$ cat config.mk
export PLATFORM = asap7
export DESIGN_NAME = reg_write_buffer
export DESIGN_NICKNAME = d
export VERILOG_FILES = /design/src/rtl/reg_bank_pkg.sv /design/src/rtl/reg_wr_fifo.sv /design/src/rtl/reg_write_buffer.sv
export SDC_FILE = /design/constraint.sdc
export NUM_CORES = 1
export LEC_CHECK = 0
export ABC_AREA = 1
export BUFFER_PORTS_ARGS = -buffer_cell BUFx4_ASAP7_75t_R
export CAP_MARGIN = 20
export CORE_AREA = 1 1 25 25.2
export CORNER = TC
export CTS_BUF_LIST = BUFx16f_ASAP7_75t_R
export CTS_CLUSTER_DIAMETER = 10
export DETAILED_ROUTE_END_ITERATION = 8
export DIE_AREA = 0 0 26 26.2
export PLACE_DENSITY = 0.59
export SKIP_CTS_REPAIR_TIMING = 1
export SYNTH_ARGS = -nofsm -noshare
export SYNTH_HDL_FRONTEND = slang
export SYNTH_SLANG_ARGS = --single-unit
export TNS_END_PERCENT = 5
$ cat constraint.sdc
# times in ps, capacitances in fF
create_clock -name clk -period 803 [get_ports clk]
set_input_delay 160.6 -clock clk [delete_from_list [all_inputs] [get_ports clk]]
set_output_delay 160.6 -clock clk [all_outputs]
set_load 10 [all_outputs]
$ cat src/rtl/reg_bank_pkg.sv
// Constants shared by the register bank and its write-side front end.
package reg_bank_pkg;

  localparam int AW       = 5;
  localparam int DW       = 32;
  localparam int NREGS    = 32;
  localparam int ZERO_REG = 0;

endpackage

$ cat src/rtl/reg_wr_fifo.sv
// In-order FIFO of pending register writes; exposes every slot with its
// valid flag and age (distance from head) so the top can build forwarding.
module reg_wr_fifo #(
  parameter  int DEPTH = 4,
  parameter  int AW    = 5,
  parameter  int DW    = 32,
  localparam int PW    = $clog2(DEPTH),
  localparam int CW    = PW + 1
) (
  input  logic            clk,
  input  logic            rst,
  input  logic            push,
  input  logic            pop,
  input  logic [AW-1:0]   push_addr,
  input  logic [DW-1:0]   push_data,
  output logic [AW-1:0]   head_addr,
  output logic [DW-1:0]   head_data,
  output logic [CW-1:0]   count,
  output logic            empty,
  output logic            full,
  output logic [AW-1:0]   ent_addr [DEPTH],
  output logic [DW-1:0]   ent_data [DEPTH],
  output logic [DEPTH-1:0] ent_valid,
  output logic [PW-1:0]   ent_age  [DEPTH]
);

  logic [AW-1:0] mem_addr [DEPTH];
  logic [DW-1:0] mem_data [DEPTH];
  logic [PW-1:0] wr_ptr;
  logic [PW-1:0] rd_ptr;
  logic [CW-1:0] cnt;
  logic          do_push;
  logic          do_pop;

  // Full is judged before the edge: a pop on the same edge does not free a slot.
  assign do_push = push && (cnt != CW'(DEPTH));
  assign do_pop  = pop  && (cnt != '0);

  always_ff @(posedge clk) begin
    if (rst) begin
      wr_ptr <= '0;
      rd_ptr <= '0;
      cnt    <= '0;
    end else begin
      if (do_push) wr_ptr <= wr_ptr + PW'(1);
      if (do_pop)  rd_ptr <= rd_ptr + PW'(1);
      case ({do_push, do_pop})
        2'b10:   cnt <= cnt + CW'(1);
        2'b01:   cnt <= cnt - CW'(1);
        default: cnt <= cnt;
      endcase
    end
  end

  always_ff @(posedge clk) begin
    if (!rst && do_push) begin
      mem_addr[wr_ptr] <= push_addr;
      mem_data[wr_ptr] <= push_data;
    end
  end

  assign head_addr = mem_addr[rd_ptr];
  assign head_data = mem_data[rd_ptr];
  assign count     = cnt;
  assign empty     = (cnt == '0);
  assign full      = (cnt == CW'(DEPTH));

  for (genvar i = 0; i < DEPTH; i++) begin : g_ent
    assign ent_age[i]   = PW'(i) - rd_ptr;
    assign ent_valid[i] = ({1'b0, ent_age[i]} < cnt);
    assign ent_addr[i]  = mem_addr[i];
    assign ent_data[i]  = mem_data[i];
  end

endmodule

$ cat src/rtl/reg_write_buffer.sv
// Write buffer in front of the register bank: filters r0 writes, queues the
// rest, retires one per cycle through a register stage, and forwards queued data.
module reg_write_buffer #(
  parameter  int DEPTH = 4,
  parameter  int AW    = reg_bank_pkg::AW,
  parameter  int DW    = reg_bank_pkg::DW,
  localparam int CW    = $clog2(DEPTH) + 1
) (
  input  logic          clk,
  input  logic          rst,
  input  logic          req_valid,
  output logic          req_ready,
  input  logic [AW-1:0] req_addr,
  input  logic [DW-1:0] req_data,
  input  logic          drain_en,
  output logic          regWrite,
  output logic [AW-1:0] WriteReg,
  output logic [DW-1:0] writeData,
  input  logic [AW-1:0] LookupReg1,
  input  logic [AW-1:0] LookupReg2,
  output logic          Hit1,
  output logic          Hit2,
  output logic [DW-1:0] HitData1,
  output logic [DW-1:0] HitData2,
  output logic [CW-1:0] count,
  output logic          empty,
  output logic          full
);
  import reg_bank_pkg::*;

  localparam int PW = $clog2(DEPTH);

  logic          accept;
  logic          push;
  logic          pop;
  logic [AW-1:0] head_addr;
  logic [DW-1:0] head_data;
  logic [AW-1:0] ent_addr [DEPTH];
  logic [DW-1:0] ent_data [DEPTH];
  logic [DEPTH-1:0] ent_valid;
  logic [PW-1:0] ent_age  [DEPTH];

  assign req_ready = !full && !rst;
  assign accept    = req_valid && req_ready;
  // r0 requests complete the handshake but are dropped here.
  assign push      = accept && (req_addr != AW'(ZERO_REG));
  assign pop       = drain_en && !empty;

  reg_wr_fifo #(
    .DEPTH (DEPTH),
    .AW    (AW),
    .DW    (DW)
  ) u_fifo (
    .clk       (clk),
    .rst       (rst),
    .push      (push),
    .pop       (pop),
    .push_addr (req_addr),
    .push_data (req_data),
    .head_addr (head_addr),
    .head_data (head_data),
    .count     (count),
    .empty     (empty),
    .full      (full),
    .ent_addr  (ent_addr),
    .ent_data  (ent_data),
    .ent_valid (ent_valid),
    .ent_age   (ent_age)
  );

  always_ff @(posedge clk) begin
    if (rst) begin
      regWrite  <= 1'b0;
      WriteReg  <= '0;
      writeData <= '0;
    end else begin
      regWrite <= pop;
      if (pop) begin
        WriteReg  <= head_addr;
        writeData <= head_data;
      end
    end
  end

  logic [AW-1:0] lk_addr [2];
  logic [1:0]    lk_hit;
  logic [DW-1:0] lk_data [2];

  assign lk_addr[0] = LookupReg1;
  assign lk_addr[1] = LookupReg2;

  // Youngest match wins: the entry with the largest age among hits.
  for (genvar p = 0; p < 2; p++) begin : g_lookup
    logic          hit;
    logic [DW-1:0] data;
    logic [PW-1:0] best_age;

    always_comb begin
      hit      = 1'b0;
      data     = '0;
      best_age = '0;
      for (int i = 0; i < DEPTH; i++) begin
        if (ent_valid[i] && (lk_addr[p] != AW'(ZERO_REG)) &&
            (ent_addr[i] == lk_addr[p]) && (!hit || (ent_age[i] > best_age))) begin
          hit      = 1'b1;
          data     = ent_data[i];
          best_age = ent_age[i];
        end
      end
    end

    assign lk_hit[p]  = hit;
    assign lk_data[p] = data;
  end

  assign Hit1     = lk_hit[0];
  assign Hit2     = lk_hit[1];
  assign HitData1 = lk_data[0];
  assign HitData2 = lk_data[1];

endmodule

# Yosys cells after proc, flatten, opt, wreduce, memory -nomap -nowiden
# Memories as Yosys holds them, arrays and structs flattened. A register that Yosys moved wholly into a read port is not among the register bits.
# Cells that the tools add are included.
dict set report word_totals {
  reg_bits 8
  latch_bits 0
  mem_bits_rw 148
  romBits 0
  input_bits 51
  output_inout_bits 110
  elab_cells 111
  memories 2
}
# memory words word_bits rd rd_clocked_by_memory_dff wr line_no
set memory_table {}
lappend memory_table {u_fifo.mem_data 4 32 5 1 1 reg_wr_fifo.sv:28} ;# logic [DW-1:0] mem_data [DEPTH];
lappend memory_table {u_fifo.mem_addr 4 5 5 1 1 reg_wr_fifo.sv:27} ;# logic [AW-1:0] mem_addr [DEPTH];
dict set report op_classes {
  n_addsub 8
  mul 0
  n_div 0
  order_cmp 10
  eq_ne 12
  n_shift 0
  mux 25
  n_bitwise 0
  n_reduce_logical 50
}
# cell count
set op_table {}
lappend op_table {{$mux 32} 8}
lappend op_table {{$eq 5x5->1} 8}
lappend op_table {{$logic_and 1x1->1} 29}
lappend op_table {{$reduce_bool 5->1} 3}
lappend op_table {{$gt 2x2->1} 6}
lappend op_table {{$lt 2x3->1} 4}
lappend op_table {{$mux 2} 6}
lappend op_table {{$mux 1} 10}
lappend op_table {{$logic_not 1->1} 9}
lappend op_table {{$logic_or 1x1->1} 6}
lappend op_table {{$pmux 3 s2} 1}
lappend op_table {{$add 2x1->2 const B} 2}
lappend op_table {{$sub 1x2->2 const A} 2}
lappend op_table {{$sub 2x2->2 const A} 2}
lappend op_table {{$add 3x1->3 const B} 1}
lappend op_table {{$eq 3x3->1 const B} 1}
lappend op_table {{$logic_not 3->1} 1}
lappend op_table {{$ne 3x3->1 const B} 1}
lappend op_table {{$reduce_bool 3->1} 1}
lappend op_table {{$sub 3x1->3 const B} 1}
lappend op_table {{$eq 2x1->1 const B} 1}
lappend op_table {{$eq 2x2->1 const B} 1}
lappend op_table {{$reduce_bool 2->1} 1}

# Depth between registers and ports, before layout
# Gate-level depths: netlist of run 1.
dict set report logic_depth {
  word_depth 17
  depth_mapped 15
  mapped_depth_nobuf 13
}

# Cells and area by module
# A second synthesis of run 1 with hierarchy kept.
dict set report hier_totals {
  cells_unflattened 2107
  hier_area_um2 217.052
}
# module instances cells_per_inst area_per_inst_um2 seq_area_each_um2
set modules_own_cells {}
lappend modules_own_cells {reg_wr_fifo 1 1138 122.341 45.781}
lappend modules_own_cells {reg_write_buffer 1 969 94.712 11.081}

# Worst setup path before layout of run 1
# No wires, ideal clock.
dict set report synth_timing {
  path_type {input to output}
  start {input LookupReg1[2]}
  end {output HitData1[11]}
  arrival_time_ps 489.8
  required_ps 642.4
  setup_slack_ps 152.6
  cell_stages 13
  path_cell_list {BUFx2 -> NOR2x1 -> NAND3x1 -> NAND2x1 -> NOR2x1 -> NAND2x1 -> NOR2x1 -> NOR2x1 -> AOI21x1 -> OAI21x1 -> BUFx4f -> NAND3x1 -> NAND2x1}
}
dict set report synth_between {
  elab_chain_cells 16
  elab_cells_between_ends 35
}
# element line_no
set synth_lines {}
lappend synth_lines {{from (decl)} reg_write_buffer.sv:19} ;# input logic [AW-1:0] LookupReg1,
lappend synth_lines {{$reduce_bool 5->1} reg_write_buffer.sv:103} ;# if (ent_valid[i] && (lk_addr[p] != AW'(ZERO_REG)) &&
lappend synth_lines {{$logic_and 1x1->1 (2 in series)} reg_write_buffer.sv:103}
lappend synth_lines {{$mux 2 or $mux 1 (tied branches)} reg_write_buffer.sv:103}
lappend synth_lines {{$gt 2x2->1 or $logic_not 1->1 (tied branches)} reg_write_buffer.sv:104} ;# (ent_addr[i] == lk_addr[p]) && (!hit || (ent_age[i] > best_age))) begin
lappend synth_lines {{$logic_or 1x1->1} reg_write_buffer.sv:104}
lappend synth_lines {{$logic_and 1x1->1} reg_write_buffer.sv:104}
lappend synth_lines {{$mux 2 or $mux 1 (tied branches)} reg_write_buffer.sv:103}
lappend synth_lines {{$gt 2x2->1 or $logic_not 1->1 (tied branches)} reg_write_buffer.sv:104}
lappend synth_lines {{$logic_or 1x1->1} reg_write_buffer.sv:104}
lappend synth_lines {{$logic_and 1x1->1} reg_write_buffer.sv:104}
lappend synth_lines {{$mux 2 or $mux 1 (tied branches)} reg_write_buffer.sv:103}
lappend synth_lines {{$gt 2x2->1 or $logic_not 1->1 (tied branches)} reg_write_buffer.sv:104}
lappend synth_lines {{$logic_or 1x1->1} reg_write_buffer.sv:104}
lappend synth_lines {{$logic_and 1x1->1} reg_write_buffer.sv:104}
lappend synth_lines {{$mux 32 (*)} reg_write_buffer.sv:103}
lappend synth_lines {{to (decl)} reg_write_buffer.sv:23} ;# output logic [DW-1:0] HitData1,
# Every way passes the cells marked *; elsewhere a longest branch is shown, timed or not.

# Final worst setup path of run 1
dict set report layout_timing {
  start {register u_fifo.rd_ptr[1]}
  end {output HitData1[20]}
}
dict set report layout_between {
  elab_chain_cells 17
  elab_cells_between_ends 38
}
# element line_no
set layout_lines {}
lappend layout_lines {{from (decl)} reg_wr_fifo.sv:30} ;# logic [PW-1:0] rd_ptr;
lappend layout_lines {{from (signal assigned)} reg_wr_fifo.sv:46} ;# if (do_pop) rd_ptr <= rd_ptr + PW'(1);
lappend layout_lines {{$sub 1x2->2} reg_wr_fifo.sv:69} ;# assign ent_age[i] = PW'(i) - rd_ptr;
lappend layout_lines {{$lt 2x3->1} reg_wr_fifo.sv:70} ;# assign ent_valid[i] = ({1'b0, ent_age[i]} < cnt);
lappend layout_lines {{$logic_and 1x1->1 (2 in series)} reg_write_buffer.sv:103}
lappend layout_lines {{$mux 2 or $mux 1 (tied branches)} reg_write_buffer.sv:103}
lappend layout_lines {{$gt 2x2->1 or $logic_not 1->1 (tied branches)} reg_write_buffer.sv:104}
lappend layout_lines {{$logic_or 1x1->1} reg_write_buffer.sv:104}
lappend layout_lines {{$logic_and 1x1->1} reg_write_buffer.sv:104}
lappend layout_lines {{$mux 2 or $mux 1 (tied branches)} reg_write_buffer.sv:103}
lappend layout_lines {{$gt 2x2->1 or $logic_not 1->1 (tied branches)} reg_write_buffer.sv:104}
lappend layout_lines {{$logic_or 1x1->1} reg_write_buffer.sv:104}
lappend layout_lines {{$logic_and 1x1->1} reg_write_buffer.sv:104}
lappend layout_lines {{$mux 2 or $mux 1 (tied branches)} reg_write_buffer.sv:103}
lappend layout_lines {{$gt 2x2->1 or $logic_not 1->1 (tied branches)} reg_write_buffer.sv:104}
lappend layout_lines {{$logic_or 1x1->1} reg_write_buffer.sv:104}
lappend layout_lines {{$logic_and 1x1->1} reg_write_buffer.sv:104}
lappend layout_lines {{$mux 32 (*)} reg_write_buffer.sv:103}
# Marks and branches as above.

==> results of run 1 <==
final cells by class:
cell class              instances  area (sq um)  area share (%)
inverters                     251         11.26           5.085
clock buffers                  18         5.774           2.609
flip-flops and latches        193         56.29           25.43
clock inverters                14         1.691          0.7641
multi-input cells            1144         121.4           54.83
well taps                     178         5.190           2.345
repair buffers                194         19.77           8.932
Yosys cell counts, drive strengths merged:
master	n	area, sq um
OA221	5	1.166
XOR2	25	4.010
DFFHQN	193	56.28
OA21	9	0.9185
AND3	49	4.287
OA211	1	0.1166
AO22	34	4.461
BUF	132	10.70
OR3	34	2.974
NOR3	3	0.6124
AOI211	32	5.599
XNOR2	13	2.085
INV	251	11.15
AOI221	32	6.532
AOI21	44	5.132
AO221	1	0.1458
NOR2	242	21.23
AND2	9	0.7873
AO21	224	19.60
OAI22	3	0.4374
AOI22	5	0.7290
NAND3	40	6.546
OR4	2	0.2041
NAND2	195	17.23
OAI21	142	16.56
cells by family (layout without fill, tap and decap cells):
kind of cell	count (synthesis)	in the layout	synth area share [%]
compound gates	532	532	30.78
buf+inv	383	477	10.96
flops	193	193	28.21
simple gates	574	574	27.00
xor+xnor	38	38	3.055
sequential cells by signal, indices dropped and copies added, names as in the netlist:
name             count
u_fifo.mem_addr     20
u_fifo.mem_data    128
regWrite             1
writeData           32
u_fifo.wr_ptr        2
WriteReg             5
u_fifo.rd_ptr        2
u_fifo.count         3
placed cells by master (no fill, tap or decap), drive strengths merged, types with 13 or more instances in the layout:
cell type	n
AND3	49
AO21	224
AO22	34
AOI21	44
AOI211	32
AOI221	32
BUF	212
DFFHQN	193
INV	263
NAND2	195
NAND3	40
NOR2	242
OAI21	142
OR3	34
XNOR2	13
XOR2	25
through the flow:
stage	setup WS [ps]	util, %	instance area (sq um)
after global routing	23.30	38.50	221.3
after CTS	25.44	38.50	221.3
final	44.99	38.50	221.3
after floorplan	152.6	-	199.5
after global placement	72.35	37.20	213.9
after detailed placement	65.24	37.20	213.9
routing by layer:
metal | routed length [microns] | up-vias | share of wire [%]
M3 | 2635 | 913 | 47
M1 | - | 5761 | -
M5 | 153 | 0 | 2.7
M6 | 0 | 0 | 0
M7 | 0 | - | 0
M2 | 2257 | 8336 | 40
M4 | 541 | 126 | 9.7
how the worst max path moves through the flow:
stage                     cells past startpoint  slack [ps]      endpoint                           from
after floorplan                              13         153  HitData1[11]                  LookupReg1[2]
after global placement                       14          72  HitData2[20]                  LookupReg2[3]
after detailed placement                     14          65  HitData2[20]                  LookupReg2[0]
after CTS                                    11          25   HitData1[9]  u_fifo.rd_ptr[1]$_SDFFE_PP0P_
after global routing                         11          23  HitData1[20]  u_fifo.rd_ptr[1]$_SDFFE_PP0P_
final                                        11          45  HitData1[20]  u_fifo.rd_ptr[1]$_SDFFE_PP0P_
where the power goes:
part | switching, mW | internal (mW) | total [mW]
clock | 0.130 | 0.162 | 0.293
sequential | 0.0883 | 0.434 | 0.523
combinational | 0.329 | 0.216 | 0.546
total | 0.548 | 0.813 | 1.36
worst register-to-register path, stage by stage, from the launching register on:
cell and delay, ps:
DFFHQNx1 72, INVx3 27, AND3x1 35, NOR2x1 17, NAND2x1 40, NOR2x1 21, BUFx3 59, AND2x2 58
INVx2 80, AND3x1 58
==> impl_metrics.env, run 1 <==
export IMPL_fin_tns_setup_ps=0
export IMPL_grtUsagem3_pct=19.78
export IMPL_synth_avg_cell_area_sq_um=0.1160
export IMPL_grt_pass1_vias=13890
export IMPL_cts_tree="built"
export IMPL_wl_microns=5587
export IMPL_critPathRequiredTime_ps=642
export IMPL_use_m2_pct=23.28
export IMPL_clkLatencyLatePin_ps=65
export IMPL_slew_headroom_pct=22.43
export IMPL_clockBufferDepth=2
export IMPL_core_rowCount=89
export IMPL_slowest_stage="DFFHQNx2"
export IMPL_drtAntennaViolNets=0
export IMPL_p_leak_nw=202.5
export IMPL_track_usage_pct=10.02
export IMPL_vias=15140
export IMPL_grt_busiest_layer="M2"
export IMPL_r2r_cells=9
export IMPL_nNetsFinal=1852
export IMPL_min_delay_start="u_fifo.mem_data[3][26]$_DFFE_PP_"
export IMPL_hold_class="flip-flop to flip-flop"
export IMPL_tightest_slew_ps=248.2
export IMPL_finalClockSkew_ps=6.768
export IMPL_cts_root_buf="BUFx16f"
export IMPL_crit_buf_inv=4
export IMPL_worst_setup_hold_path_clk_slew_ps=14
export IMPL_diodes=0
export IMPL_p_per_area_mw_per_mm2=6148
export IMPL_grtUsagem4_pct=3.202
export IMPL_crit_fanout=42
export IMPL_grt_ovfl_total=0
export IMPL_yosys_warnings=1
export IMPL_cts_sinks=193
export IMPL_finalHoldViolCount=0
export IMPL_drt_pass1_iterations=4
export IMPL_clock_fmax_ghz=1.319
export IMPL_dp_cells=1960
export IMPL_cts_made_buffers=17
export IMPL_instances_no_fill=1992
export IMPL_synth_area_sq_um=199.5
export IMPL_die_area_sq_um=681.2
export IMPL_setup_viol=0
export IMPL_critPathTopFamily="buffers and inverters"
export IMPL_viasPerCell=7.598
export IMPL_ff2ff_setup_slack_ps=326
export IMPL_arrival_ps=597
export IMPL_ys_seq_area_share_pct=28.21
export IMPL_crit_path_end_kind="primary output"
export IMPL_core_area_sq_um=574.8
export IMPL_start_util_pct=34.70
export IMPL_io_pin_count=161
export IMPL_slowest_delay_ps=93
export IMPL_period_minus_slack_ps=758.0
export IMPL_whs_path_depth=2
export IMPL_synth_cell_type_count=37
export IMPL_die_width_microns=26
export IMPL_ys_seq_elements=193
export IMPL_hold_path_endpoint="u_fifo.mem_data[3][26]$_DFFE_PP_"
export IMPL_initialDrtViolationCount=191
export IMPL_critPathKind="flip-flop to primary output"
export IMPL_rsz0062_at_grt="no"
export IMPL_synth_cells=1720
export IMPL_period_share_pct=94.40
export IMPL_drive_gt1_share_pct=17.03
export IMPL_grt_pass1_wl_microns=8243
export IMPL_status="finished, final reports clean"
export IMPL_grt_max_degree=65
export IMPL_port_buffers=160
export IMPL_r2r_end="u_fifo.wr_ptr[1]$_SDFFE_PP0P_"
export IMPL_drc_errors=0
export IMPL_synth_fp_nets=1771
export IMPL_irDropWorstVdd_mv=1.678
export IMPL_place_congestion=0.5710
export IMPL_holdWs_ps=75.33
export IMPL_dp_hpwl_microns=3631
export IMPL_cp_cell_sequence="INVx2 -> NOR2x1 -> BUFx3 -> AOI21x1 -> BUFx3 -> NOR2x1 -> AOI21x1 -> OAI21x1 -> OAI21x1 -> NAND2x1 -> BUFx4"
export IMPL_total_power_mw=1.361
export IMPL_wl_per_cell_microns=2.805
export IMPL_h_tree_depth=4
export IMPL_die_h_microns=26.20
export IMPL_fillers=2801
export IMPL_drv_cap=0
export IMPL_area_delta_synth_final_pct=10.95
export IMPL_startpoint_type="flip-flop"
export IMPL_reg2reg_from="u_fifo.count[2]$_SDFFE_PP0P_"
export IMPL_slew_violations=0
Note: power is estimated with default switching activity, not from simulation.
==> inputs of run 2 (changes only) <==
--- a/constraint.sdc
+++ b/constraint.sdc
@@ -4,2 +4,2 @@
 set_output_delay 160.6 -clock clk [all_outputs]
-set_load 10 [all_outputs]
+set_load 1 [all_outputs]
==> run 2 against run 1 <==
Against the previous run:
- clock skew decreased by 1.0 ps
- first-iteration DRC count is 2.1% lower
- cell count hardly changed
- sequential power is essentially flat
- critical endpoint is now HitData2[20]
- via count about the same
- critical path type unchanged
- combinational power down 14%
- sequential share of layout area is essentially flat
- die area unchanged
==> impl_metrics.env, run 2 (synthesis gave the netlist of run 1 again) <==
export IMPL_hold_path_endpoint="u_fifo.mem_data[3][24]$_DFFE_PP_"
export IMPL_grt_pass1_vias=13520
export IMPL_p_switching_mw=0.4637
export IMPL_slowest_delay_ps=109
export IMPL_switching_share_pct=36.27
export IMPL_dpl_instance_area_sq_um=214.2
export IMPL_dp_cells=1961
export IMPL_critPathRequiredTime_ps=642
export IMPL_wl_per_cell_microns=2.866
export IMPL_cts_root_buf="BUFx16f"
export IMPL_setup_viol=0
export IMPL_initialDrtViolationCount=187
export IMPL_finalClockSkew_ps=5.729
export IMPL_mostFrequentLayoutCells="NOR2x1 (241), INVx1 (237), AO21x1 (224)"
export IMPL_place_congestion=0.5725
export IMPL_h_tree_depth=4
export IMPL_clock_fmax_ghz=1.292
export IMPL_io_pin_count=161
export IMPL_drv_cap=0
export IMPL_tightest_slew_ps=240.3
export IMPL_final_common_cell="NOR2x1"
export IMPL_fin_tns_setup_ps=0
export IMPL_arrival_ps=613
export IMPL_rsz0062_at_grt="no"
export IMPL_viasPerCell=7.600
export IMPL_vias=15130
export IMPL_dp_slack_ps=82.63
export IMPL_worst_setup_hold_path_clk_slew_ps=13
export IMPL_grt_ovfl_total=0
export IMPL_whs_path_depth=2
export IMPL_cts_made_buffers=17
export IMPL_total_power_mw=1.279
export IMPL_period_minus_slack_ps=774.0
export IMPL_period_share_pct=96.39
export IMPL_nNetsFinal=1853
export IMPL_wl_microns=5707
export IMPL_startpoint_type="flip-flop"
export IMPL_die_area_sq_um=681.2
export IMPL_hold_class="flip-flop to flip-flop"
export IMPL_reg_top3="u_fifo.mem_data: 128 flops, writeData: 32 flops, u_fifo.mem_addr: 20 flops"
export IMPL_core_area_sq_um=574.8
export IMPL_internal_power_mw=0.8147
export IMPL_clkLatencyLatePin_ps=63
export IMPL_p_seq_share_pct=41.0
export IMPL_track_usage_pct=10.13
export IMPL_p_per_area_mw_per_mm2=5785
export IMPL_drive_gt1_share_pct=16.93
export IMPL_regMostFlops="u_fifo.mem_data"
export IMPL_irDropWorstVdd_mv=1.706
export IMPL_drt_pass1_iterations=5
export IMPL_die_width_microns=26
export IMPL_status="finished, final reports clean"
export IMPL_grt_max_degree=55
export IMPL_final_area_sq_um=221.0
export IMPL_r2r_cells=9
export IMPL_area_delta_synth_final_pct=10.79
export IMPL_slew_headroom_pct=24.91
export IMPL_instances_no_fill=1991
export IMPL_drc_errors=0
export IMPL_cts_sinks=193
export IMPL_core_rowCount=89
export IMPL_reg2reg_from="u_fifo.count[2]$_SDFFE_PP0P_"
export IMPL_die_h_microns=26.20
export IMPL_finalHoldViolCount=0
export IMPL_cp_cell_sequence="NOR2x1 -> NOR2x1 -> NOR2x1 -> NAND3x1 -> INVx1 -> OAI21x1 -> NOR2x2 -> BUFx10 -> NAND2x1 -> OAI21x1 -> OAI21x1 -> NAND2x1 -> BUFx4"
export IMPL_ff2ff_setup_slack_ps=323
export IMPL_pwr_share_clk_pct=22.5
export IMPL_start_util_pct=34.70
export IMPL_finalWorstSetupSlack_ps=29.01
export IMPL_crit_path_end_kind="primary output"
export IMPL_critPathKind="flip-flop to primary output"
export IMPL_diodes=0
export IMPL_dp_hpwl_microns=3741
export IMPL_largest_register_ffs=128
export IMPL_grt_pass1_wl_microns=8270
export IMPL_holdWs_ps=75.96
export IMPL_crit_fanout=30
export IMPL_clockBufferDepth=2
export IMPL_drtAntennaViolNets=0
export IMPL_cts_tree="built"
export IMPL_min_delay_start="u_fifo.mem_data[3][24]$_DFFE_PP_"
export IMPL_slowest_stage="DFFHQNx1"
export IMPL_p_comb_share_pct=36.6
export IMPL_port_buffers=160
export IMPL_final_util_pct=38.45
export IMPL_p_leak_nw=203.2
export IMPL_slew_violations=0
export IMPL_r2r_end="u_fifo.wr_ptr[1]$_SDFFE_PP0P_"
==> run 2: critical path: cells and delay by family (launching register included) <==
kind | cells | cell delay (ps)
buffers and inverters | 3 | 99
DFF | 1 | 109
and+or+nand+nor | 7 | 254
AOI/OAI and AO/OA | 3 | 48
==> run 2: worst max path at each step <==
stage | start | endpoint | depth (start not counted)
2_1_floorplan | LookupReg1[2] | HitData1[11] | 13
3_3_place_gp | LookupReg2[3] | HitData2[20] | 14
3_5_place_dp | LookupReg1[2] | HitData1[11] | 14
4_1_cts | u_fifo.rd_ptr[1]$_SDFFE_PP0P_ | HitData1[20] | 12
5_1_grt | u_fifo.rd_ptr[1]$_SDFFE_PP0P_ | HitData1[15] | 12
6_report | u_fifo.rd_ptr[1]$_SDFFE_PP0P_ | HitData2[20] | 13
==> run 2: per-layer routing <==
layer	global-route usage, %	vias up	routed length, microns
M1	-	5761	-
M2	25.05	8318	2415
M3	19.42	938	2642
M4	2.708	112	528
M5	2.161	2	121
M6	0	0	0
M7	0	-	0
==> run 2: area by class of cell <==
class	instances	area, sq um
clock inverter	11	0.7582
inverter	251	11.26
clock buffer	19	6.094
tap	178	5.190
fill	2844	353.8
sequential	193	56.28
multi-input combinational	1144	121.4
timing repair buffer	195	20.09
==> run 2: power groups by stage <==
stage	clock, mW	combinational [mW]	sequential (mW)
CTS	0.291	0.470	0.524
global placement	0	0.465	0.532
detailed placement	0	0.467	0.532
global route	0.300	0.493	0.530
floorplan	0	0.385	0.517
finish	0.287	0.467	0.524
==> inputs of run 3 (changes only) <==
- PLACE_DENSITY: 0.59 -> 0.57
- REMOVE_ABC_BUFFERS: not set -> 1
- SLEW_MARGIN: not set -> 15
==> run 3 against run 2 <==
Against the previous run:
- count of clock-buffer cells in the layout decreased by 1
- register-to-register slack improved by 22 ps
- non-clock buffer count rose by 3
- core utilization about the same
- via count increased by 0.63%
- clock skew increased by 1.5 ps
- fmax rose by 4.7%
- largest power group unchanged
==> impl_metrics.env, run 3 (synthesis gave the netlist of run 1 again) <==
export IMPL_wl_microns=5759
export IMPL_drtAntennaViolNets=0
export IMPL_finalWorstSetupSlack_ps=63.90
export IMPL_finalClockSkew_ps=7.205
export IMPL_wl_m4_microns=427
export IMPL_holdWs_ps=75.11
export IMPL_p_per_area_mw_per_mm2=5774
export IMPL_setup_viol=0
export IMPL_arrival_ps=579
export IMPL_startpoint_type="flip-flop"
export IMPL_period_minus_slack_ps=739.1
export IMPL_io_pin_count=161
export IMPL_largest_register_ffs=128
export IMPL_start_util_pct=34.70
export IMPL_track_usage_pct=10.22
export IMPL_final_common_cell="NOR2x1"
export IMPL_dp_slack_ps=87.19
export IMPL_area_delta_synth_final_pct=10.87
export IMPL_worst_setup_hold_path_clk_slew_ps=15
export IMPL_pwr_share_clk_pct=22.4
export IMPL_vias=15230
export IMPL_r2r_end="u_fifo.mem_data[0][23]$_DFFE_PP_"
export IMPL_mostFrequentLayoutCells="NOR2x1 (241), INVx1 (237), AO21x1 (224)"
export IMPL_diodes=0
export IMPL_initialDrtViolationCount=206
export IMPL_clock_fmax_ghz=1.353
export IMPL_cts_sinks=193
export IMPL_grt_pass1_vias=13620
export IMPL_final_util_pct=38.48
export IMPL_crit_path_end_kind="primary output"
export IMPL_nNetsFinal=1856
export IMPL_h_tree_depth=4
export IMPL_ff2ff_setup_slack_ps=345
export IMPL_die_width_microns=26
export IMPL_p_seq_share_pct=41.0
export IMPL_irDropWorstVdd_mv=1.925
export IMPL_status="finished, final reports clean"
export IMPL_dpl_instance_area_sq_um=214.2
export IMPL_regMostFlops="u_fifo.mem_data"
export IMPL_detail_route_wirelength_m2_microns=2376
export IMPL_hold_class="flip-flop to flip-flop"
export IMPL_fillers=2869
export IMPL_hold_path_endpoint="u_fifo.mem_data[3][30]$_DFFE_PP_"
export IMPL_cts_made_buffers=17
export IMPL_reg_top3="u_fifo.mem_data: 128 flops, writeData: 32 flops, u_fifo.mem_addr: 20 flops"
export IMPL_clockBufferDepth=2
export IMPL_wl_m3_microns=2812
export IMPL_core_rowCount=89
export IMPL_critPathKind="flip-flop to primary output"
export IMPL_drc_errors=0
export IMPL_tightest_slew_ps=244.6
export IMPL_grt_pass1_wl_microns=8288
export IMPL_switching_share_pct=36.60
export IMPL_place_congestion=0.5533
export IMPL_whs_path_depth=2
export IMPL_cts_tree="built"
export IMPL_p_switching_mw=0.4673
export IMPL_reg2reg_from="u_fifo.count[2]$_SDFFE_PP0P_"
export IMPL_slew_violations=0
export IMPL_viasPerCell=7.632
export IMPL_p_comb_share_pct=36.5
export IMPL_grt_max_degree=75
export IMPL_clkLatencyLatePin_ps=65
export IMPL_p_leak_nw=202.5
export IMPL_crit_fanout=27
export IMPL_port_buffers=160
export IMPL_drv_cap=0
export IMPL_rsz0062_at_grt="no"
export IMPL_slew_headroom_pct=23.58
export IMPL_critPathRequiredTime_ps=642
export IMPL_finalHoldViolCount=0
export IMPL_period_share_pct=92.04
export IMPL_die_h_microns=26.20
export IMPL_die_area_sq_um=681.2
export IMPL_internal_power_mw=0.8095
export IMPL_wl_per_cell_microns=2.887
export IMPL_dp_hpwl_microns=3707
export IMPL_drive_gt1_share_pct=17.12
export IMPL_core_area_sq_um=574.8
export IMPL_cts_root_buf="BUFx16f"
export IMPL_grt_ovfl_total=0
export IMPL_r2r_cells=9
export IMPL_min_delay_start="u_fifo.mem_data[3][30]$_DFFE_PP_"
export IMPL_drt_pass1_iterations=4
export IMPL_final_area_sq_um=221.2
run 3: cell types whose count changed in the layout (fill, tap and decap cells not counted):
cell / before / now
BUFx6f: 8 / 5
BUFx10: 2 / 1
INVx6: 0 / 2
INVx2: 18 / 17
BUFx3: 25 / 32
BUFx16f: 19 / 18
CKINVDCx5p33: 0 / 1
run 3: area by class of cell:
class | instances | area [sq um] | share of cell area (%)
clock buffer | 18 | 5.774 | 2.610
clock inverter | 13 | 1.254 | 0.5669
inverter | 251 | 11.26 | 5.089
multi-input combinational | 1144 | 121.4 | 54.87
sequential | 193 | 56.28 | 25.44
tap | 178 | 5.190 | 2.347
timing repair buffer | 198 | 20.06 | 9.071
run 3: stage by stage:
stage                     std cells  power [mW]  setup TNS, ps
after floorplan                1588      0.8854         -11615
after global placement         1964      0.9961              0
after detailed placement       1964      0.9983              0
after CTS                      1995       1.282              0
after global routing           1995       1.320              0
final                          1995       1.277              0
run 3: power by group through the flow:
stage          clock network (mW)  registers [mW]  logic, mW
6_report                    0.286           0.524      0.467
5_1_grt                     0.300           0.530      0.491
4_1_cts                     0.289           0.524      0.468
3_5_place_dp                    0           0.532      0.466
3_3_place_gp                    0           0.532      0.464
2_1_floorplan                   0           0.519      0.366
run 3: layer usage:
layer | track usage, % | vias to the layer above | share of wire, %
M6 | 0 | 0 | 0
M2 | 23.78 | 8536 | 41
M4 | 2.282 | 117 | 7.4
M1 | - | 5768 | -
M7 | 0 | - | 0
M3 | 21.04 | 805 | 49
M5 | 2.417 | 0 | 2.5
run 3: worst max-delay path by stage:
stage	depth (start not counted)	from	slack (ps)	endpoint
6_report	12	u_fifo.rd_ptr[1]$_SDFFE_PP0P_	64	HitData1[5]
5_1_grt	15	u_fifo.rd_ptr[1]$_SDFFE_PP0P_	40	HitData2[7]
4_1_cts	15	u_fifo.rd_ptr[1]$_SDFFE_PP0P_	66	HitData2[7]
3_5_place_dp	15	LookupReg2[3]	87	HitData2[7]
3_3_place_gp	15	LookupReg2[3]	93	HitData2[22]
2_1_floorplan	10	LookupReg1[2]	-229	HitData1[0]
run 3: critical path, stage by stage, from the launching register on:
cell,delay (ps)
DFFHQNx1,108
NOR2x1,90
NOR2x1,26
NOR2x1,22
NAND3x1,40
AOI21x1,18
NAND2x1,25
INVx2,26
BUFx6f,44
OAI21x1,28
OAI21x1,16
NAND2x1,26
BUFx4,30
